`src/rtl/bfly_2p_inv_pipe_if.sv`:
```
// Handshake and data bundle for the inverse 2-point butterfly.
// The master side supplies X/Y/Wi and consumes the recovered a/b results.
interface bfly_2p_inv_pipe_if #(
    parameter int DATA_WIDTH = 16
);
    logic                           in_valid;
    logic                           in_ready;
    logic signed [2*DATA_WIDTH-1:0] x_in;
    logic signed [2*DATA_WIDTH-1:0] y_in;
    logic signed [DATA_WIDTH-1:0]   w_in;
    logic                           out_valid;
    logic                           out_ready;
    logic signed [2*DATA_WIDTH-1:0] a_out;
    logic signed [2*DATA_WIDTH-1:0] b_out;

    modport master (
        output in_valid, x_in, y_in, w_in, out_ready,
        input  in_ready, out_valid, a_out, b_out
    );

    modport slave (
        input  in_valid, x_in, y_in, w_in, out_ready,
        output in_ready, out_valid, a_out, b_out
    );
endinterface

```
`src/rtl/bfly_2p_inv_pipe.sv`:
```
// Three-stage inverse 2-point butterfly: a = (X+Y)>>>1, b = round(((X-Y)>>>1) * Wi).
// Define BFLY_INV_SAT_EN to clamp b_out on overflow; otherwise b_out wraps.
module bfly_2p_inv_pipe #(
    parameter int DATA_WIDTH = 16,
    parameter int TW_FRAC    = DATA_WIDTH - 1
) (
    input  logic              clk,
    input  logic              rst,
    bfly_2p_inv_pipe_if.slave bus
);
    localparam int W2 = 2 * DATA_WIDTH;
    localparam int W3 = 3 * DATA_WIDTH;
    localparam logic signed [W3:0] RND = {{W3{1'b0}}, 1'b1} << (TW_FRAC - 1);

    logic                         en;
    logic                         v1;
    logic                         v2;
    logic signed [W2:0]           xe;
    logic signed [W2:0]           ye;
    logic signed [W2:0]           s1;
    logic signed [W2:0]           d1;
    logic signed [DATA_WIDTH-1:0] w1;
    logic signed [W2-1:0]         a2;
    logic signed [W3-1:0]         dh;
    logic signed [W3-1:0]         wx;
    logic signed [W3-1:0]         p2;
    logic signed [W3:0]           pr;
    logic signed [W2-1:0]         bq;

    // A single enable stalls every stage together, so bubbles never collapse.
    assign en           = !bus.out_valid || bus.out_ready;
    assign bus.in_ready = en;

    assign xe = {bus.x_in[W2-1], bus.x_in};
    assign ye = {bus.y_in[W2-1], bus.y_in};
    assign dh = W3'(d1 >>> 1);
    assign wx = W3'(w1);
    assign pr = {p2[W3-1], p2} + RND;

`ifdef BFLY_INV_SAT_EN
    localparam int RW = W3 + 1 - TW_FRAC;

    logic signed [RW-1:0] r;
    logic                 ovf_pos;
    logic                 ovf_neg;

    // Overflow shows up as the bits above the result's sign bit disagreeing with it.
    assign r       = RW'(pr >>> TW_FRAC);
    assign ovf_pos = !r[RW-1] && (|r[RW-2:W2-1]);
    assign ovf_neg = r[RW-1] && !(&r[RW-2:W2-1]);

    always_comb begin
        bq = r[W2-1:0];
        if (ovf_pos)
            bq = {1'b0, {(W2-1){1'b1}}};
        else if (ovf_neg)
            bq = {1'b1, {(W2-1){1'b0}}};
    end
`else
    assign bq = W2'(pr >>> TW_FRAC);
`endif

    always_ff @(posedge clk) begin
        if (rst) begin
            v1            <= 1'b0;
            v2            <= 1'b0;
            s1            <= '0;
            d1            <= '0;
            w1            <= '0;
            a2            <= '0;
            p2            <= '0;
            bus.a_out     <= '0;
            bus.b_out     <= '0;
            bus.out_valid <= 1'b0;
        end else if (en) begin
            s1            <= xe + ye;
            d1            <= xe - ye;
            w1            <= bus.w_in;
            v1            <= bus.in_valid;
            a2            <= W2'(s1 >>> 1);
            p2            <= dh * wx;
            v2            <= v1;
            bus.a_out     <= a2;
            bus.b_out     <= bq;
            bus.out_valid <= v2;
        end
    end
endmodule

```
`src/flat_wrapper.sv`:
```
// flat-port wrapper written by rule: the top's interface ports become plain ports
module bfly_2p_inv_pipe_flat 
#(
    parameter int DATA_WIDTH = 16,
    parameter int TW_FRAC    = DATA_WIDTH - 1
)
  (clk, rst, bus_in_valid, bus_x_in, bus_y_in, bus_w_in, bus_out_ready, bus_in_ready, bus_out_valid, bus_a_out, bus_b_out);
  bfly_2p_inv_pipe_if #(.DATA_WIDTH(DATA_WIDTH)) bus_i ();
  input  logic clk;
  input  logic rst;
  input wire logic [$bits(bus_i.in_valid)-1:0] bus_in_valid;
  input wire logic [$bits(bus_i.x_in)-1:0] bus_x_in;
  input wire logic [$bits(bus_i.y_in)-1:0] bus_y_in;
  input wire logic [$bits(bus_i.w_in)-1:0] bus_w_in;
  input wire logic [$bits(bus_i.out_ready)-1:0] bus_out_ready;
  output wire logic [$bits(bus_i.in_ready)-1:0] bus_in_ready;
  output wire logic [$bits(bus_i.out_valid)-1:0] bus_out_valid;
  output wire logic [$bits(bus_i.a_out)-1:0] bus_a_out;
  output wire logic [$bits(bus_i.b_out)-1:0] bus_b_out;
  assign bus_i.in_valid = bus_in_valid;
  assign bus_i.x_in = bus_x_in;
  assign bus_i.y_in = bus_y_in;
  assign bus_i.w_in = bus_w_in;
  assign bus_i.out_ready = bus_out_ready;
  assign bus_in_ready = bus_i.in_ready;
  assign bus_out_valid = bus_i.out_valid;
  assign bus_a_out = bus_i.a_out;
  assign bus_b_out = bus_i.b_out;
  bfly_2p_inv_pipe #(.DATA_WIDTH(DATA_WIDTH), .TW_FRAC(TW_FRAC)) u_core (.clk(clk), .rst(rst), .bus(bus_i));
endmodule
```
`config.mk`:
```
export PLATFORM = asap7
export DESIGN_NAME = bfly_2p_inv_pipe_flat
export DESIGN_NICKNAME = d
export VERILOG_FILES = /design/src/rtl/bfly_2p_inv_pipe_if.sv /design/src/rtl/bfly_2p_inv_pipe.sv /design/src/flat_wrapper.sv
export SDC_FILE = /design/constraint.sdc
export NUM_CORES = 2
export LEC_CHECK = 0
export BUFFER_PORTS_ARGS = -buffer_cell BUFx4_ASAP7_75t_R
export CAP_MARGIN = 20
export CORE_ASPECT_RATIO = 1.2
export CORE_MARGIN = 0.5
export CORE_UTILIZATION = 30
export CORNER = TC
export DETAILED_ROUTE_END_ITERATION = 8
export MAX_ROUTING_LAYER = M5
export SYNTH_ARGS = -nofsm -noshare
export SYNTH_HDL_FRONTEND = slang
export SYNTH_SLANG_ARGS = --single-unit
```
`constraint.sdc`:
```
# times in ps, capacitances in fF
create_clock -name clk -period 820 [get_ports clk]
set_clock_uncertainty 5 [all_clocks]
set_input_delay 41 -clock clk [delete_from_list [all_inputs] [get_ports clk]]
set_output_delay 41 -clock clk [all_outputs]
set_load 5 [all_outputs]
```
==> flow_summary_export.csv <==
group,metric,value,unit
status,status,"finished with violations",
status,violations,"negative setup slack",
floorplan,core_area,1410,um^2
min_path,hold_path_class,"in -> reg",
pwr,leakagePower,442,nW
drt,wl_m2,3.70,mm
global_route,grt_max_degree,113,
worst_setup_path,worst-setup-path-type,"reg -> reg",
drt,drt-initial-drc-count,713,
drt,wire_per_inst,2.09,um
layout,multi_input_area,306,um^2
synth,synthFlopType,"DFFHQNx1",
cts,cts.clk_slew.worst_paths,16,ps
synth,ys_seq_elements,212,
timing,worstMarginPinSlew,258,ps
synth,syn_area_per_cell,0.111,um^2
drt,ant_nets,0,
cts,clock-root-buffer,"BUFx8",
global_route,grt_pass1_vias,29400,
placed_design,port-buffer-count,149,
timing,setup_violations,27,
pwr,finalPower,3.69,mW
timing,finalCritPeriodShare,1.07,
layout,areaGrowthSynthToFinish,15.9,%
cts,cts_buffer_depth,3,
layout,nNetsFinal,4813,
synth,syn_inst,3844,
drt,drc,0,
floorplan,die_w,35.4,um
timing,fin_crit,880,ps
drt,route.m3.wl,5.17,mm
pwr,ir_drop,5.52,mV
timing,setup_slack,-60.5,ps
floorplan,die-area,1490,um^2
placed_design,post-place-ws,-89.4,ps
global_route,grtUsageTotal,0.103,
synth,synth_warnings,1,
synth,syn_area,425,um^2
synth,synth_comb_area_leader,"adder cells",
floorplan,die_h,42.2,um
cts,h-tree-depth,1,
timing,hold-worst-slack,6.16,ps
timing,fmax,1140,MHz
worst_setup_path,endpoint_kind,"flip-flop",
synth,syn_nets,4386,
worst_setup_path,crit_path_max_fanout,17,
worst_setup_path,crit_path_start_kind,"flip-flop",
synth,ys_seq_area_frac,0.146,
synth,synth-simple-area-share,0.243,
cts,cts.sinks,212,
placed_design,globalplace.congestion,0.645,
cts,cts_buffers,16,
global_route,grt_pass1_wl,15.5,mm
run,maxCapViolCount,0,
layout,layout-drive-gt1-share,0.369,
global_route,gr-total-overflow,0,
placed_design,dpl.hpwl,8.27,mm
pwr,power_per_cell_area,7490,nW/um^2
floorplan,start_util,0.302,
synth,synth-compound-area-share,0.128,
worst_setup_path,cp.arrival,948,ps
drt,wl_m4,708,um
floorplan,num_io_pins,150,
timing,slew_headroom,0.194,
timing,rsz0062_at_grt,"true",
drt,dr_total_vias,30500,
synth,synth_cell_types,39,
drt,vias_per_cell,6.54,
timing,hold_viol,0,
worst_setup_path,worstPathRequired,888,ps
drt,wirelength,9.76,mm
cts,clock_latency,90,ps
layout,seqCellArea,62.0,um^2
layout,n_fill_cell,6795,
synth,synth-xor-area-share,0.0914,
synth,synth_fa_ha_area_frac,0.256,
layout,n_antenna_cell,0,
floorplan,rows,152,
synth,async_flop_share,0,
timing,slew_viol_final,0,
cts,tritoncts,"done",
drt,drtPass1Iterations,6,
-- through the flow --
step | util | TNS [ps] | std cells | instance area, um^2
after global routing | 0.350 | -1852 | 4662 | 492
after global placement | 0.340 | -1249 | 4564 | 478
after floorplan | - | -419 | 3844 | 429
after CTS | 0.347 | -1051 | 4635 | 488
after detailed placement | 0.340 | -1330 | 4564 | 478
final | 0.350 | -861 | 4662 | 492
-- critical path: stages (launching register included) --
cell,delay [ps]
DFFHQNx2,66
BUFx6f,31
NOR2x1,22
FAx1,45
INVx1,21
FAx1,46
INVx1,20
FAx1,44
INVx1,20
FAx1,69
INVx1,27
FAx1,46
INVx1,18
FAx1,46
BUFx3,26
XOR2x2,28
AND2x2,20
INVx1,10
OA21x2,25
AND3x1,25
OA211x2,32
OA31x2,33
OA31x2,30
OA221x2,34
AND3x1,30
OA31x2,28
-- logic make-up (layout without fill, tap and decap cells) --
logic type,count (synthesis),in the layout
AO/OA/AOI/OAI,473,473
buffers and inverters,1180,1617
XOR/XNOR,242,242
adder cells (fa/ha/maj),573,573
flip-flops,212,212
AND/OR/NAND/NOR,1164,1164
-- registers in the layout (all words and copies together) (netlist names) --
name,count
u_core.a2,32
u_core.bus.a_out,32
u_core.bus.b_out,32
u_core.bus.out_valid,1
u_core.d1,32
u_core.p2,33
u_core.s1,32
u_core.v1,1
u_core.v2,1
u_core.w1,16
-- synth_stat cells (all sizes together), types with 5 or more instances --
master	number	area, um^2
OA31	10	2.19
AOI22	6	0.875
OR3	98	8.57
OR4	23	2.35
OA21	106	10.8
INV	958	41.9
AOI211	8	1.40
OA211	163	19.0
AO221	7	1.02
AND3	33	2.89
OAI21	23	2.68
NOR2	542	47.4
XNOR2	147	23.6
FA	458	93.5
NOR3	7	1.12
MAJ	115	15.1
XOR2	95	15.2
DFFHQN	212	61.8
AOI21	30	3.50
AO21	85	7.44
OR5	6	0.700
AND2	155	13.6
BUF	222	16.2
AO32	12	1.40
OR2	81	7.09
AO22	5	0.656
NAND2	210	18.4
-- routing by layer --
metal,vias to the layer above,GRT usage,share of wire
M1,11400,-,-
M2,17700,0.185,0.38
M3,1257,0.174,0.53
M4,122,0.0152,0.073
M5,0,0.00952,0.017
M6,0,-,0
M7,-,-,0
-- layout by cell type, fill, tap and decap left out, types with 4 or more instances in the layout --
master / n
DFFHQNx2: 15
NOR2x2: 14
BUFx16f: 14
AOI211x1: 8
NOR3x1: 7
OAI21x1: 23
OAI22x1: 4
OR2x2: 81
AND2x2: 155
BUFx2: 21
OR5x1: 6
DFFHQNx1: 197
XOR2x2: 95
OA31x2: 10
OR3x1: 98
MAJx2: 115
AOI21x1: 30
AOI22x1: 6
OR4x1: 23
INVx3: 4
BUFx4: 149
OA21x2: 106
NAND2x1: 206
AO32x1: 12
OA211x2: 163
BUFx12f: 4
AO22x1: 5
AO221x1: 7
FAx1: 458
AO21x1: 84
AND4x1: 4
XNOR2x2: 147
INVx1: 955
BUFx6f: 111
NOR2x1: 528
NAND2x2: 4
BUFx4f: 5
BUFx3: 345
AND3x1: 33
-- what timing repair did --
| item | CTS | global route |
|---|---|---|
| gates cloned | 0 | 1 |
| hold buffers | 20 | 0 |
| gates resized for setup | 8 | 20 |
| pin swaps | 44 | 39 |
| endpoints found under the setup margin | 29 | 30 |
| setup buffers | 23 | 25 |
| endpoints found under the hold margin | 14 | 0 |
-- layout make-up --
| cell class | count | share of cell area |
|---|---|---|
| sequential | 212 | 0.126 |
| inverter | 958 | 0.0854 |
| multi-input combinational | 2452 | 0.622 |
| timing repair buffer | 631 | 0.131 |
| clock inverter | 4 | 0.000889 |
| clock buffer | 24 | 0.0121 |
| tap | 381 | 0.0226 |
-- report_power, final --
group          total, mW  switching, mW  leakage (nW)  internal (mW)
logic               2.95           1.41           384           1.54
clock network      0.282          0.129          9.67          0.153
registers          0.461         0.0498          48.7          0.411
-- final timing paths --
| check | cells past startpoint | start | endpoint | slack [ps] |
|---|---|---|---|---|
| hold reg to reg | 1 | u_core.v2$_SDFFE_PP0P_ | u_core.bus.out_valid$_SDFFE_PP0P_ | 50 |
| hold / removal | 3 | bus_w_in[5] | u_core.w1[5]$_SDFFE_PP0P_ | 6 |
| setup reg to reg | 25 | u_core.w1[6]$_SDFFE_PP0P_ | u_core.p2[46]$_SDFFE_PP0P_ | -60 |
| setup / recovery | 25 | u_core.w1[6]$_SDFFE_PP0P_ | u_core.p2[46]$_SDFFE_PP0P_ | -60 |
Power figures use the tool's default switching activity.
